File: config.mk
export PLATFORM = ihp-sg13g2
export DESIGN_NAME = vend_ctrl_param
export DESIGN_NICKNAME = d
export VERILOG_FILES = /design/src/rtl/vend_ctrl_param.sv
export SDC_FILE = /design/constraint.sdc
export NUM_CORES = 1
export LEC_CHECK = 0
export BUFFER_PORTS_ARGS = -buffer_cell sg13g2_buf_2
export CORE_MARGIN = 18
export CORE_UTILIZATION = 39
export DETAILED_ROUTE_END_ITERATION = 6
export PLACE_DENSITY_LB_ADDON = 0.1
export SLEW_MARGIN = 20
export SYNTH_ARGS = -nofsm -noshare
export SYNTH_HDL_FRONTEND = slang
export SYNTH_SLANG_ARGS = --single-unit
File: constraint.sdc
create_clock -name clk -period 1.9 [get_ports clk]
set_clock_uncertainty 0.2 [all_clocks]
set_input_delay 0 -clock clk [delete_from_list [all_inputs] [get_ports clk]]
set_output_delay 0 -clock clk [all_outputs]
set_load 0.05 [all_outputs]
File: src/rtl/vend_ctrl_param.sv
// Parametrised vending controller: collects nickel/dime/quarter credit against a
// programmable price, runs a vend handshake with timeout and pays change greedily.
module vend_ctrl_param #(
  parameter int PRICE_UNITS  = 4,
  parameter int CREDIT_W     = 5,
  parameter int VEND_TIMEOUT = 255
) (
  input  logic                clk,
  input  logic                reset_n,
  input  logic                nickle,
  input  logic                dime,
  input  logic                quarter,
  input  logic                cancel,
  input  logic                vend_done,
  input  logic                coin_out_ack,
  output logic                vend_req,
  output logic                vend_fail,
  output logic                coin_reject,
  output logic                coin_out_valid,
  output logic [1:0]          coin_out_type,
  output logic [CREDIT_W-1:0] credit
);

  // Timer only ever counts up to VEND_TIMEOUT-1.
  localparam int TIMER_W = (VEND_TIMEOUT > 1) ? $clog2(VEND_TIMEOUT) : 1;
  localparam logic [TIMER_W-1:0]  TIMER_LAST = TIMER_W'(VEND_TIMEOUT - 1);
  localparam logic [CREDIT_W-1:0] PRICE      = CREDIT_W'(PRICE_UNITS);

  typedef enum logic [1:0] {
    COLLECT,
    VEND,
    CHANGE
  } state_t;

  state_t             state;
  logic [TIMER_W-1:0] timer;

  logic [1:0]          coin_count;
  logic                any_coin;
  logic                multi_coin;
  logic [CREDIT_W-1:0] coin_value;
  logic [CREDIT_W-1:0] collect_credit;
  logic [CREDIT_W-1:0] vend_rem;
  logic [CREDIT_W-1:0] change_rem;

  function automatic logic [1:0] pick_coin(input logic [CREDIT_W-1:0] c);
    if (c >= CREDIT_W'(5))
      return 2'b11;
    else if (c >= CREDIT_W'(2))
      return 2'b10;
    else
      return 2'b01;
  endfunction

  function automatic logic [CREDIT_W-1:0] coin_units(input logic [1:0] t);
    case (t)
      2'b11:   return CREDIT_W'(5);
      2'b10:   return CREDIT_W'(2);
      2'b01:   return CREDIT_W'(1);
      default: return '0;
    endcase
  endfunction

  always_comb begin
    coin_count = {1'b0, nickle} + {1'b0, dime} + {1'b0, quarter};
    any_coin   = (coin_count != 2'd0);
    multi_coin = (coin_count > 2'd1);
    coin_value = '0;
    if (coin_count == 2'd1) begin
      if (nickle)
        coin_value = CREDIT_W'(1);
      else if (dime)
        coin_value = CREDIT_W'(2);
      else
        coin_value = CREDIT_W'(5);
    end
    collect_credit = credit + coin_value;
    vend_rem       = credit - PRICE;
    change_rem     = credit - coin_units(coin_out_type);
  end

  // Cancel takes priority over reaching the price so a coin arriving with it is refunded.
  always_ff @(posedge clk or negedge reset_n) begin
    if (!reset_n) begin
      state          <= COLLECT;
      timer          <= '0;
      credit         <= '0;
      vend_req       <= 1'b0;
      vend_fail      <= 1'b0;
      coin_reject    <= 1'b0;
      coin_out_valid <= 1'b0;
      coin_out_type  <= 2'b00;
    end else begin
      vend_fail   <= 1'b0;
      coin_reject <= 1'b0;
      case (state)
        COLLECT: begin
          if (multi_coin)
            coin_reject <= 1'b1;
          credit <= collect_credit;
          if (cancel && collect_credit != '0) begin
            state          <= CHANGE;
            coin_out_valid <= 1'b1;
            coin_out_type  <= pick_coin(collect_credit);
          end else if (collect_credit >= PRICE) begin
            state    <= VEND;
            vend_req <= 1'b1;
          end
        end

        VEND: begin
          if (any_coin)
            coin_reject <= 1'b1;
          if (vend_done) begin
            vend_req <= 1'b0;
            timer    <= '0;
            credit   <= vend_rem;
            if (vend_rem != '0) begin
              state          <= CHANGE;
              coin_out_valid <= 1'b1;
              coin_out_type  <= pick_coin(vend_rem);
            end else begin
              state <= COLLECT;
            end
          end else if (timer == TIMER_LAST) begin
            vend_fail      <= 1'b1;
            vend_req       <= 1'b0;
            timer          <= '0;
            state          <= CHANGE;
            coin_out_valid <= 1'b1;
            coin_out_type  <= pick_coin(credit);
          end else begin
            timer <= timer + 1'b1;
          end
        end

        CHANGE: begin
          if (any_coin)
            coin_reject <= 1'b1;
          if (coin_out_ack) begin
            credit <= change_rem;
            if (change_rem == '0) begin
              state          <= COLLECT;
              coin_out_valid <= 1'b0;
              coin_out_type  <= 2'b00;
            end else begin
              coin_out_type <= pick_coin(change_rem);
            end
          end
        end

        default: begin
          state          <= COLLECT;
          timer          <= '0;
          credit         <= '0;
          vend_req       <= 1'b0;
          coin_out_valid <= 1'b0;
          coin_out_type  <= 2'b00;
        end
      endcase
    end
  end

endmodule
=== After elaboration in Yosys (flattened, before gate mapping) ===
Cells that the tools add are included.

* Register bits: 21
* Input port bits: 8
* Output and inout bits: 11
* Word-level logic and storage cells: 105

* $add $sub $neg: 6
* $lt $le $gt $ge: 10
* Eq/ne operators: 16
* Muxes and demuxes: 51
* Bitwise operators: 1
* Reductions and logical operators: 13

{| class="wikitable"
|+ Operator list
! kind !! number
|-
| 2-bit two-way mux || 21
|-
| 5-bit by 3-bit >= comparator with 1-bit output (second input constant) || 5
|-
| 5-bit by 2-bit >= comparator with 1-bit output (second input constant) || 4
|-
| 8-bit two-way mux || 2
|-
| 8-bit case mux with 2 select lines || 1
|-
| 1-bit two-way mux || 15
|-
| 5-bit two-way mux || 3
|-
| 5-bit case mux with 3 select lines || 1
|-
| 2-bit != test (second input constant) || 6
|-
| 2-bit case mux with 3 select lines || 2
|-
| 4-bit AND reduction || 3
|-
| 5-bit nonzero test || 2
|-
| 3-bit != test (second input constant) || 3
|-
| 3-bit case mux with 3 select lines || 1
|-
| 8-bit by 1-bit adder with 8-bit output (second input constant) || 1
|-
| 8-bit == test (second input constant) || 1
|-
| 2-bit by 1-bit == test with 1-bit output (second input constant) || 3
|-
| 2-bit == test (second input constant) || 3
|-
| 3-bit two-way mux || 2
|-
| 1-bit case mux with 3 select lines || 2
|-
| 5-bit adder || 1
|-
| 5-bit logical NOT || 1
|-
| 5-bit AND reduction || 1
|-
| 5-bit by 3-bit subtractor with 5-bit output (second input constant) || 1
|-
| 11 further kinds || 12
|}

=== Longest topological paths before layout ===
Gate-level depths: netlist of run 1.

* Depth in word-level cells: 10
* Gate-level depth with buffers: 9
* Depth with buffers taken out: 7

=== Worst setup path after synthesis of run 1 ===
OpenSTA, ideal clock, no wires.

* Kind: register to register
* From: register credit[0]
* To: register coin_out_type[0]
* Setup time: 122 ps
* Data arrival time: 1424 ps
* Slack: 153 ps
* Cell stages (with the launch flop): 9
* Buffers on the path: 1
* Clock period less this slack: 1747 ps
* Path through: dfrbpq_1 -> buf_16 -> nand3b_1 -> nor2_2 -> a221oi_1 -> mux2_2 -> nand3_1 -> and4_1 -> mux2_1

* Word-level cells in the longest chain between the ends: 7
* Elaborated cells between the ends (all ways): 33
* Classes of those cells: add/sub: 3; order compare: 8; eq/ne: 2; mux: 15; reduce/logical: 5

{| class="wikitable"
|+ Ends and longest elaborated chain
! what !! RTL line !! text
|-
| start, declared || 21 || <nowiki>output logic [CREDIT_W-1:0] credit</nowiki>
|-
| start signal, assigned || 100 || <nowiki>credit <= collect_credit;</nowiki>
|-
| start signal, assigned || 117 || <nowiki>credit <= vend_rem;</nowiki>
|-
| start signal, assigned || 141 || <nowiki>credit <= change_rem;</nowiki>
|-
| 5-bit subtractor or 5-bit by 3-bit subtractor with 5-bit output (tied branches) || 79, 78 ||
|-
| 5-bit by 2-bit >= comparator with 1-bit output || 49 || <nowiki>else if (c >= CREDIT_W'(2))</nowiki>
|-
| 2-bit two-way mux || 49 ||
|-
| 2-bit two-way mux || 47 || <nowiki>if (c >= CREDIT_W'(5))</nowiki>
|-
| 2-bit two-way mux, on equally long branches || 142, 118 ||
|-
| 2-bit two-way mux, on equally long branches || 140, 114 ||
|-
| 2-bit case mux with 3 select lines || 96 || <nowiki>case (state)</nowiki>
|-
| end signal, assigned || 104 || <nowiki>coin_out_type <= pick_coin(collect_credit);</nowiki>
|-
| end signal, assigned || 121 || <nowiki>coin_out_type <= pick_coin(vend_rem);</nowiki>
|-
| end signal, assigned || 147 || <nowiki>coin_out_type <= pick_coin(change_rem);</nowiki>
|-
| end, declared || 20 || <nowiki>output logic [1:0] coin_out_type,</nowiki>
|}

Parallel ways exist; a longest one is shown, timed or not. The select of a mux whose other input is x is not followed.
A chain may end at the register's enable or synchronous reset.

=== Final worst setup path of run 1 ===
* From: register credit[1]
* To: register coin_out_type[0]

Same word-level chain as after synthesis.

==> reports/summary.txt, run 1 <==
YOSYS
----------------------------------------------------------------------------------------------------
Share of the synthesized area in the top cell type ....................................       30.08%
Total of warnings raised by yosys .....................................................            1
Cell type contributing the most total cell area after synthesis ....................... sg13g2_dfrbpq_1
Largest cells by area after synthesis ................................................. sg13g2_dfrbpq_1 30%, sg13g2_o21ai_1 10%, sg13g2_nand2_1 6.6%
Total of flip-flops plus latches after synthesis ......................................           21
Mean area per synthesized cell ........................................................    12.62 um2
Synthesized instance count ............................................................          271
Synth Cell Area .......................................................................     3420 um2
Portion of the post-synthesis area used by sequential elements ........................       30.08%
Net count after synthesis .............................................................          279
Unique masters post-synth .............................................................           33

CLOCK TREE
----------------------------------------------------------------------------------------------------
Clock-pin slew reported for the worst setup and hold paths after clock tree synthesis .      0.05 ns
Clock Sink Count ......................................................................           21
Clock latency at the later pin of the worst-skew pair .................................      0.19 ns
Cell chosen for the clock root ........................................................ sg13g2_buf_4
Total CTS buffers .....................................................................            5
Count of cells resized by post-cts repair .............................................            0
Max clock buf depth ...................................................................            2
Total of hold buffers inserted after clock tree synthesis .............................            5
CTS HTree Levels ......................................................................            2
CTS tree ..............................................................................         done
Setup fix buffers added after clock tree synthesis ....................................            0

TIMING
----------------------------------------------------------------------------------------------------
Max-slew headroom .....................................................................       89.78%
Max Fclk ..............................................................................    576.8 MHz
Portion of the clock cycle consumed by the worst path in the final layout .............       91.25%
Time the worst path needs with I/O delays and setup ...................................     1.734 ns
Unrepaired setup endpoints after global routing .......................................           no
Fin. max-slew vios ....................................................................            0
Slew at the pin closest to its max-slew limit .........................................    0.2562 ns
Setup Viol. Count Final ...............................................................            0
Worst hold margin .....................................................................   0.02306 ns
Setup slack of the critical path after layout .........................................    0.1663 ns
Hold Violations, Final ................................................................            0
Max-fanout violation count ............................................................            0
Post-route setup TNS ..................................................................         0 ns

GLOBAL ROUTING
----------------------------------------------------------------------------------------------------
Via count of the first global-routing pass ............................................         1957
Total routing resource utilization after global routing ...............................       5.935%
First-pass GRT wire length ............................................................     11670 um
Leftover overflow at the end of global routing ........................................            0
Maximum number of pins on one net before global-route repair ..........................            9
Initial antenna violation count .......................................................            0

WORST SETUP PATH
----------------------------------------------------------------------------------------------------
Element type at the critical path start ...............................................    flip-flop
CP Data Arrival Time ..................................................................      1.62 ns
Critical path class ................................................................... flip-flop to flip-flop
Worst R2R Setup Slack .................................................................      0.17 ns
Crit path capture type ................................................................    flip-flop
Maximum fanout along the worst path ...................................................            8
Worst Path Required ...................................................................      1.78 ns

DIE
----------------------------------------------------------------------------------------------------
Number of tapcells ....................................................................            0
Count of pins on the block boundary ...................................................           19
# rows ................................................................................           24
Initial cell density of the core ......................................................       40.49%
Die outline height ....................................................................     129.6 um
Total Die Area ........................................................................    16810 um2
Core outline area .....................................................................     8448 um2
Die width .............................................................................     129.6 um

HOLD PATH
----------------------------------------------------------------------------------------------------
Path category of the worst min-delay check ............................................ input port to flip-flop

POWER AND IR DROP
----------------------------------------------------------------------------------------------------
Pwr Density ........................................................................... 698.1 nW/um2
Internal Pwr Total ....................................................................      1513 uW
Peak ir drop on the vdd network .......................................................      5220 uV
Logic gate share of total power .......................................................        58.3%
Fraction of power spent switching nets ................................................       43.09%
Switching power of the nets ...........................................................      1146 uW
Leakage dissipation ...................................................................    0.2974 uW
Sequential fraction of design power ...................................................        33.8%
Clk pwr share .........................................................................         7.9%

FLOW RUN
----------------------------------------------------------------------------------------------------
Total of max-cap violations ...........................................................            0

FINISH
----------------------------------------------------------------------------------------------------
Ant diodes ............................................................................            0
Number of nets in the layout ..........................................................          324
Number of cells in the finished layout apart from fillers .............................          317
Layout Area Growth over Synthesis .....................................................       11.35%
Final core occ ........................................................................       45.08%
Leading cell type in the layout, fill and taps excluded ............................... sg13g2_o21ai_1
Most used cells in the layout excluding fill and tap cells ............................ 38 x sg13g2_o21ai_1, 32 x sg13g2_buf_1, 31 x sg13g2_nand2_1, 24 x sg13g2_a21oi_1, 21 x sg13g2_dfrbpq_1
Ratio of cells with drive above 1 in the final layout .................................       9.148%

PLACEMENT
----------------------------------------------------------------------------------------------------
Post-detail-place hpwl ................................................................      5657 um
DP Worst Slack ........................................................................    0.1705 ns
Number of cells in the design after placement .........................................          304
Number of I/O port buffers ............................................................           18
Placer Congestion .....................................................................       0.4648

RUN STATUS
----------------------------------------------------------------------------------------------------
Outcome ............................................................................... complete, no violations

DETAILED ROUTING
----------------------------------------------------------------------------------------------------
Total via count after detailed routing ................................................         1976
Wire per inst .........................................................................     22.58 um
Vias per cell .........................................................................        6.233
Detailed router's first-iteration violation count .....................................          124
DR pass1 iterations ...................................................................            4
DRC violation count after routing .....................................................            0
Remaining antenna violation count .....................................................            0
Routed Wire Length ....................................................................      7157 um

==> cell usage after synthesis <==
master / number
sg13g2_and3_1: 1
sg13g2_a21oi_1: 24
sg13g2_buf_16: 1
sg13g2_and2_1: 6
sg13g2_buf_2: 2
sg13g2_nor2_1: 17
sg13g2_inv_2: 1
sg13g2_nor2b_1: 6
sg13g2_nor4_1: 2
sg13g2_dfrbpq_1: 21
sg13g2_nand2b_2: 1
sg13g2_inv_1: 15
sg13g2_a21o_1: 9
sg13g2_nor3_1: 7
sg13g2_nand2_1: 31
sg13g2_mux2_1: 5
sg13g2_nor2_2: 1
sg13g2_or2_1: 3
sg13g2_xor2_1: 2
sg13g2_nand3b_1: 3
sg13g2_buf_4: 2
sg13g2_o21ai_1: 38
sg13g2_and4_1: 3
sg13g2_nand2b_1: 13
sg13g2_nand3_1: 12
sg13g2_buf_1: 13
sg13g2_xnor2_1: 6
sg13g2_nand4_1: 5
sg13g2_or3_1: 5
sg13g2_nand2_2: 1
sg13g2_a221oi_1: 4
sg13g2_a22oi_1: 10
sg13g2_mux2_2: 1
==> logic make-up (layout without fill, tap and decap cells) <==
group,count (synthesis),count (layout),share of synthesized area [%]
xor+xnor,8,8,3.396
mux,6,6,3.236
flops,21,21,30.08
buf+inv,34,80,8.065
compound gates,85,85,24.66
simple gates,117,117,30.56
==> stage by stage <==
step / power (uW) / instance area (um2)
after floorplan: 2081 / 3420
after global placement: 2442 / 3638
after detailed placement: 2438 / 3638
after CTS: 2675 / 3808
after global routing: 2874 / 3808
final: 2659 / 3808
==> flip-flops by register name, summed over array words and instances, names as in the netlist <==
register        flops
state               2
coin_out_type       2
credit              5
coin_out_valid      1
coin_reject         1
vend_req            1
timer               8
vend_fail           1
==> critical path, cell delays in order, from the launching register on <==
cell and delay [ns]:
sg13g2_dfrbpq_1 0.27, sg13g2_buf_1 0.13, sg13g2_buf_1 0.15, sg13g2_nor2b_1 0.08, sg13g2_o21ai_1 0.10, sg13g2_nand2_1 0.10
sg13g2_buf_1 0.14, sg13g2_mux2_1 0.15, sg13g2_a21oi_1 0.06, sg13g2_or3_1 0.15, sg13g2_mux2_1 0.11
==> worst paths after layout <==
path,from,to,depth (start not counted)
setup / recovery,credit[1],coin_out_type[0],10
hold / removal,nickle,credit[0],5
setup reg to reg,credit[1],coin_out_type[0],10
hold reg to reg,vend_req,vend_req,2
max in group asynchronous,reset_n,credit[1],3
min in group asynchronous,reset_n,timer[4],2
==> metal layers <==
layer / routed length [um] / global-route usage [%] / up-vias
Metal1: - / - / 1057
Metal2: 3728 / 15.38 / 884
Metal3: 3204 / 9.168 / 35
Metal4: 224 / 0 / 0
Metal5: 0 / 0 / -
==> area by class of cell <==
type | instances | area [um2]
Clock buffer | 5 | 72.58
Clock inverter | 3 | 16.33
Fill cell | 564 | 4639
Inverter | 16 | 88.91
Multi-Input combinational cell | 216 | 2116
Sequential cell | 21 | 1029
Timing Repair Buffer | 56 | 486.3
==> power by group through the flow <==
stage / logic, uW / registers (uW) / clock network, uW
after detailed placement: 1530 / 908 / 0
final: 1550 / 899 / 210
after global routing: 1720 / 913 / 236
after floorplan: 1040 / 1040 / 0
after global placement: 1540 / 905 / 0
after CTS: 1560 / 899 / 217
No activity file was read; power rests on OpenSTA's default activity.
==> inputs of run 2 (changes only) <==
clock period = 1.61 ns   (was 1.9 ns; I/O delays follow)
==> run 2 against run 1 <==
Effect of this change: register-to-register slack worse by 0.09 ns; highest routed layer unchanged; critical endpoint unchanged; die area stayed put; hold slack better by 0.015 ns; critical path depth is 2 lower; first-iteration DRC count is 10% lower; global-route usage is 0.32 points higher; critical path type unchanged; core utilization is 1.8 points higher; largest cell class unchanged.
==> reports/summary.txt, run 2 (synthesized netlist as in run 1, its figures left out) <==
HOLD PATH
----------------------------------------------------------------------------------------------------
HP Start ..............................................................................       nickle
Path category of the worst min-delay check ............................................ input port to flip-flop

DIE
----------------------------------------------------------------------------------------------------
Number of tapcells ....................................................................            0   unchanged
Total Die Area ........................................................................    16810 um2   unchanged
Core outline area .....................................................................     8448 um2   unchanged
Die width .............................................................................     129.6 um   unchanged
Initial cell density of the core ......................................................       40.49%   unchanged
Die outline height ....................................................................     129.6 um   unchanged
# rows ................................................................................           24   unchanged
Count of pins on the block boundary ...................................................           19   unchanged

DETAILED ROUTING
----------------------------------------------------------------------------------------------------
Remaining antenna violation count .....................................................            0   unchanged
DR pass1 iterations ...................................................................            4   unchanged
Vias per cell .........................................................................        6.291   +0.92%
Top Layer Used ........................................................................       Metal4
Detailed-routing wirelength on Metal2 .................................................      4021 um   +7.9%
WL Metal3 .............................................................................      3336 um   +4.1%
Total via count after detailed routing ................................................         2076   +5.1%
Routed Wire Length ....................................................................      7552 um   +5.5%
DRC violation count after routing .....................................................            0   unchanged
Length of routed Metal4 wiring ........................................................       194 um   -13%
Wire per inst .........................................................................     22.88 um   +1.4%
Detailed router's first-iteration violation count .....................................          111   -10%

FINISH
----------------------------------------------------------------------------------------------------
Final instance area ...................................................................     3959 um2   +4.0%
Number of nets in the layout ..........................................................          337   +4.0%
Number of cells in the finished layout apart from fillers .............................          330   +4.1%
Leading cell type in the layout, fill and taps excluded ............................... sg13g2_buf_1
Max reg flops .........................................................................            8   unchanged
Top flop regs ......................................................................... timer x8, credit x5
# fillers .............................................................................          558   -1.1%
Final core occ ........................................................................       46.86%   +1.8 points
Most flop-heavy register ..............................................................        timer
Ant diodes ............................................................................            0   unchanged
Ratio of cells with drive above 1 in the final layout .................................       13.03%   +3.9 points
Layout Area Growth over Synthesis .....................................................       15.76%
Most used cells in the layout excluding fill and tap cells ............................ 39 x sg13g2_buf_1, 38 x sg13g2_o21ai_1, 30 x sg13g2_nand2_1, 24 x sg13g2_a21oi_1, 23 x sg13g2_buf_2

TIMING
----------------------------------------------------------------------------------------------------
Max-fanout violation count ............................................................            0   unchanged
Setup Viol. Count Final ...............................................................            0   unchanged
Portion of the clock cycle consumed by the worst path in the final layout .............       95.12%   +3.9 points
Max-slew headroom .....................................................................       89.04%   -0.74 points
Time the worst path needs with I/O delays and setup ...................................     1.531 ns   -0.2023 ns
Max Fclk ..............................................................................    653.0 MHz   +13%
Slew at the pin closest to its max-slew limit .........................................    0.2748 ns   +0.01861 ns
Fin. max-slew vios ....................................................................            0   unchanged
Setup slack of the critical path after layout .........................................   0.07857 ns   -0.08771 ns
Hold Violations, Final ................................................................            0   unchanged

PLACEMENT
----------------------------------------------------------------------------------------------------
DP Worst Slack ........................................................................   0.05317 ns   -0.1173 ns
Post-detail-place hpwl ................................................................      5890 um   +4.1%
Cell area after placement .............................................................     3721 um2   +2.3%
Number of I/O port buffers ............................................................           18   unchanged
Placer Congestion .....................................................................       0.4568   -1.7%
Number of cells in the design after placement .........................................          314   +3.3%

WORST SETUP PATH
----------------------------------------------------------------------------------------------------
Element type at the critical path start ...............................................    flip-flop
Worst Path Required ...................................................................      1.49 ns   -0.29 ns
Most prevalent standard cell on the critical path ..................................... sg13g2_a22oi_1
Start point of the critical path ......................................................    credit[0]
Crit path capture type ................................................................    flip-flop
CP Data Arrival Time ..................................................................      1.41 ns   -0.21 ns
Slowest library cell on the worst path ................................................ sg13g2_dfrbpq_2
Worst R2R Setup Slack .................................................................      0.08 ns   -0.09 ns
Critical path class ................................................................... flip-flop to flip-flop
RR Startpoint .........................................................................    credit[0]
Maximum fanout along the worst path ...................................................            8   unchanged
Chain of cells forming the critical path .............................................. buf_4 > and2_1 > o21ai_1 > a22oi_1 > a22oi_1 > nand3_1 > and4_1 > mux2_1
Peak per-stage delay on the critical path .............................................      0.21 ns   -0.06 ns

GLOBAL ROUTING
----------------------------------------------------------------------------------------------------
Via count of the first global-routing pass ............................................         2079   +6.2%
Leftover overflow at the end of global routing ........................................            0   unchanged
Maximum number of pins on one net before global-route repair ..........................            9   unchanged
Initial antenna violation count .......................................................            0   unchanged
Total routing resource utilization after global routing ...............................       6.256%   +0.32 points
First-pass GRT wire length ............................................................     12470 um   +6.8%

POWER AND IR DROP
----------------------------------------------------------------------------------------------------
Peak ir drop on the vdd network .......................................................     10490 uV   +100%
Power Total ...........................................................................      3283 uW   +23%
Pwr Density ........................................................................... 829.3 nW/um2   +19%
Leakage dissipation ...................................................................    0.2911 uW   -2.1%

CLOCK TREE
----------------------------------------------------------------------------------------------------
Total CTS buffers .....................................................................            5   unchanged
Clock Sink Count ......................................................................           21   unchanged
Max clock buf depth ...................................................................            2   unchanged
CTS HTree Levels ......................................................................            2   unchanged
CTS tree ..............................................................................         done
Clock latency at the later pin of the worst-skew pair .................................      0.19 ns   about the same
Clock-pin slew reported for the worst setup and hold paths after clock tree synthesis .      0.05 ns   about the same
Cell chosen for the clock root ........................................................ sg13g2_buf_4

RUN STATUS
----------------------------------------------------------------------------------------------------
Outcome ............................................................................... complete, no violations

FLOW RUN
----------------------------------------------------------------------------------------------------
Total of max-cap violations ...........................................................            0   unchanged

[run 2: cell types whose count changed in the layout (fill, tap and decap cells not counted), moves of 4 or more]
cell / change
sg13g2_buf_1: +7
sg13g2_dfrbpq_1: -4
sg13g2_dfrbpq_2: +4
sg13g2_buf_2: +4
[run 2: cell type report]
cell class              count  area [um2]  share of cell area [%]
inverters                  16       94.35                   2.383
multi-input cells         216        2128                   53.76
clock inverters             3       16.33                  0.4125
clock buffers               5       72.58                   1.833
flip-flops and latches     21        1036                   26.17
repair buffers             69       611.5                   15.44
[run 2: repair_timing]
| action | in CTS | in global routing |
|---|---|---|
| resized for setup | 0 | 11 |
| setup buffers | 0 | 3 |
| endpoints found under the hold margin | 10 | 0 |
| hold buffers | 5 | 0 |
| endpoints found under the setup margin | 0 | 5 |
[run 2: final timing paths]
| path | endpoint | cells past startpoint |
|---|---|---|
| worst max-delay path | coin_out_type[0] | 8 |
| worst min-delay path | credit[0] | 5 |
| worst max register to register | coin_out_type[0] | 8 |
| worst min register to register | vend_req | 2 |
| max in group asynchronous | credit[1] | 3 |
| min in group asynchronous | timer[3] | 2 |
[run 2: per-layer routing]
metal / vias to the layer above / track usage [%]
Metal3: 41 / 9.765
Metal2: 949 / 16.07
Metal1: 1086 / -
Metal5: - / 0
Metal4: 0 / 0
[run 2: power by group]
group	internal, uW	total, uW	switching, uW
combinational	801	1970	1170
clock	120	243	123
sequential	957	1070	111
[run 2: stage by stage]
step | hold WS [ns] | setup TNS (ns)
3_5_place_dp | 0.03843 | 0
4_1_cts | 0.03110 | 0
6_report | 0.03840 | 0
2_1_floorplan | -0.1030 | -0.08110
5_1_grt | 0.07950 | -0.004375
3_3_place_gp | 0.03947 | 0
[run 2: critical path: cells and delay by family (launching register included)]
family / cells / cell delay [ns]
compound gates: 3 / 0.36
simple gates: 3 / 0.35
flops: 1 / 0.21
mux: 1 / 0.17
buf+inv: 1 / 0.12
==> inputs of run 3 (changes only) <==
CORE_ASPECT_RATIO = 0.6   (was unset)
==> run 3 against run 2 <==
Effect of this change: maximum frequency shrank 1.0%; hold slack lost 0.033 ns; total power grew 3.0%; global-route usage grew 0.41 points; register-to-register slack lost 0.02 ns; combinational power grew 4%; routed wire length grew 10%; flip-flop and latch count is the same; die area grew 1.3%.
==> reports/summary.txt, run 3 (synthesized netlist as in run 1, its figures left out) <==
FINISH
----------------------------------------------------------------------------------------------------
Final core occ ........................................................................       49.00%   +2.1 points
Max reg flops .........................................................................            8   unchanged
Ratio of cells with drive above 1 in the final layout .................................       13.02%   about the same
Most used cells in the layout excluding fill and tap cells ............................ 48 x sg13g2_buf_1, 38 x sg13g2_o21ai_1, 30 x sg13g2_nand2_1, 24 x sg13g2_a21oi_1, 22 x sg13g2_buf_2
Number of nets in the layout ..........................................................          345   +2.4%
Layout Area Growth over Synthesis .....................................................       17.45%
Final instance area ...................................................................     4017 um2   +1.5%
# fillers .............................................................................          517   -7.3%
Leading cell type in the layout, fill and taps excluded ............................... sg13g2_buf_1
Most flop-heavy register ..............................................................        timer
Top flop regs ......................................................................... timer x8, credit x5
Ant diodes ............................................................................            0   unchanged

HOLD PATH
----------------------------------------------------------------------------------------------------
HP Start ..............................................................................    vend_done
Path category of the worst min-delay check ............................................ input port to flip-flop
Cells on Worst Hold Path ..............................................................            4   -1

TIMING
----------------------------------------------------------------------------------------------------
Time the worst path needs with I/O delays and setup ...................................     1.547 ns   +0.01574 ns
Max-slew headroom .....................................................................       90.98%   +1.9 points
Post-route setup TNS ..................................................................         0 ns   unchanged
Slew at the pin closest to its max-slew limit .........................................    0.2263 ns   -0.04852 ns
Fin. max-slew vios ....................................................................            0   unchanged
Max Fclk ..............................................................................    646.3 MHz   -1.0%
Setup slack of the critical path after layout .........................................   0.06283 ns   -0.01574 ns
Unrepaired setup endpoints after global routing .......................................          yes
Max-fanout violation count ............................................................            0   unchanged
Portion of the clock cycle consumed by the worst path in the final layout .............       96.10%   +0.98 points
Hold Violations, Final ................................................................            0   unchanged
Setup Viol. Count Final ...............................................................            0   unchanged

GLOBAL ROUTING
----------------------------------------------------------------------------------------------------
Maximum number of pins on one net before global-route repair ..........................            9   unchanged
Initial antenna violation count .......................................................            0   unchanged
Leftover overflow at the end of global routing ........................................            0   unchanged
GR Layer Usage Metal4 .................................................................           0%   unchanged
Via count of the first global-routing pass ............................................         2178   +4.8%
Fraction of Metal3 tracks used by global routing ......................................       14.10%   +4.3 points
First-pass GRT wire length ............................................................     13230 um   +6.1%
GRT Metal2 Usage ......................................................................       12.24%   -3.8 points
Total routing resource utilization after global routing ...............................       6.662%   +0.41 points
Grt peak-use layer ....................................................................       Metal3

WORST SETUP PATH
----------------------------------------------------------------------------------------------------
WP depth ..............................................................................            7   -1
Maximum fanout along the worst path ...................................................            8   unchanged
Slowest library cell on the worst path ................................................ sg13g2_mux2_2
RR Startpoint .........................................................................    credit[1]
Chain of cells forming the critical path .............................................. nand3b_1 > nor2_2 > a221oi_1 > mux2_2 > nand3_1 > and4_1 > mux2_1
Crit path capture type ................................................................    flip-flop
Cell family with most CP delay ........................................................ multiplexers
Register-to-Register Path Depth .......................................................            7   -1
Peak per-stage delay on the critical path .............................................      0.25 ns   +0.04 ns
Worst Path Required ...................................................................      1.48 ns   about the same
Critical path class ................................................................... flip-flop to flip-flop
Buf+Inv Stages, Crit Path .............................................................            0   -1
CP Data Arrival Time ..................................................................      1.42 ns   about the same
Element type at the critical path start ...............................................    flip-flop
Start point of the critical path ......................................................    credit[1]

RUN STATUS
----------------------------------------------------------------------------------------------------
Outcome ............................................................................... complete, no violations

CLOCK TREE
----------------------------------------------------------------------------------------------------
Cell chosen for the clock root ........................................................ sg13g2_buf_4
Max clock buf depth ...................................................................            2   unchanged
Clock latency at the later pin of the worst-skew pair .................................      0.19 ns   about the same
CTS HTree Levels ......................................................................            2   unchanged
Total CTS buffers .....................................................................            5   unchanged
CTS tree ..............................................................................         done
Clock Sink Count ......................................................................           21   unchanged
Clock-pin slew reported for the worst setup and hold paths after clock tree synthesis .      0.04 ns   about the same

POWER AND IR DROP
----------------------------------------------------------------------------------------------------
Pwr Density ........................................................................... 842.1 nW/um2   +1.5%
Leakage dissipation ...................................................................    0.2767 uW   -5.0%
Switching power of the nets ...........................................................      1480 uW   +5.3%
Power Total ...........................................................................      3383 uW   +3.0%
Internal Pwr Total ....................................................................      1903 uW   +1.3%
Sequential fraction of design power ...................................................        32.4%   about the same
Fraction of power spent switching nets ................................................       43.75%   +0.96 points
Clk pwr share .........................................................................         7.4%   about the same
Logic gate share of total power .......................................................        60.2%   about the same
Peak ir drop on the vdd network .......................................................     16040 uV   +53%

PLACEMENT
----------------------------------------------------------------------------------------------------
Cell area after placement .............................................................     3772 um2   +1.4%
Placer Congestion .....................................................................       0.4877   +6.8%
Post-detail-place hpwl ................................................................      6666 um   +13%
DP Worst Slack ........................................................................   0.03111 ns   -0.02206 ns
Number of I/O port buffers ............................................................           18   unchanged

DIE
----------------------------------------------------------------------------------------------------
Number of tapcells ....................................................................            0   unchanged
Total Die Area ........................................................................    17030 um2   +1.3%
Die width .............................................................................     156.9 um   +21%
Count of pins on the block boundary ...................................................           19   unchanged
Initial cell density of the core ......................................................       41.72%   +1.2 points
Die outline height ....................................................................     108.5 um   -16%
Core outline area .....................................................................     8197 um2   -3.0%
# rows ................................................................................           18   -25%

DETAILED ROUTING
----------------------------------------------------------------------------------------------------
DRC violation count after routing .....................................................            0   unchanged
Detailed router's first-iteration violation count .....................................          166   +50%
Total via count after detailed routing ................................................         2085   +0.43%
Vias per cell .........................................................................        6.169   -1.9%
DR pass1 iterations ...................................................................            4   unchanged
Routed Wire Length ....................................................................      8319 um   +10%
Remaining antenna violation count .....................................................            0   unchanged
Wire per inst .........................................................................     24.61 um   +7.5%

FLOW RUN
----------------------------------------------------------------------------------------------------
Total of max-cap violations ...........................................................            0   unchanged

==> run 3: layout make-up <==
type,instances,area [um2],area share [%]
multi-input cells,216,2130,53.03
flip-flops and latches,21,1036,25.79
repair buffers,77,673.1,16.76
inverters,16,88.91,2.213
clock buffers,5,72.58,1.807
clock inverters,3,16.33,0.4065
==> run 3: timing repair <==
action | 4_1_cts | 5_1_grt
setup endpoints to repair | 0 | 7
gates resized for setup | 0 | 10
endpoints found under the hold margin | 11 | 0
setup buffers | 0 | 8
hold buffers | 3 | 0
==> run 3: power by group through the flow <==
stage | Sequential [uW] | Clock [uW] | Combinational, uW
2_1_floorplan | 1230 | 0 | 1230
3_3_place_gp | 1100 | 0 | 1930
3_5_place_dp | 1100 | 0 | 1910
4_1_cts | 1090 | 255 | 1930
5_1_grt | 1120 | 275 | 2240
6_report | 1100 | 250 | 2040
==> run 3: worst paths after layout <==
check,to,slack (ns)
worst min register to register,timer[3],0.10
max in group asynchronous,coin_reject,0.61
worst min-delay path,vend_fail,0.005
min in group asynchronous,credit[4],0.20
worst max-delay path,coin_out_type[0],0.06
worst max register to register,coin_out_type[0],0.06
==> run 3: worst reg2reg max path: stages (launching register included) <==
cell and delay [ns]:
sg13g2_dfrbpq_2 0.23, sg13g2_nand3b_1 0.10, sg13g2_nor2_2 0.06, sg13g2_a221oi_1 0.20
sg13g2_mux2_2 0.25, sg13g2_nand3_1 0.06, sg13g2_and4_1 0.18, sg13g2_mux2_1 0.17
==> run 3: through the flow <==
stage / hold slack (ns) / instances
final: 0.005490 / 338
after global routing: 0.02470 / 338
after CTS: 0.0001313 / 330
after detailed placement: 0.04627 / 319
after global placement: 0.04259 / 319
after floorplan: -0.1030 / 271
==> run 3: per-layer routing <==
metal   share of wire [%]  up-vias  routed length, um
Metal1                  -     1093                  -
Metal2                 40      939               3364
Metal3                 58       51               4784
Metal4                2.0        2                164
Metal5              0.072        -                  6
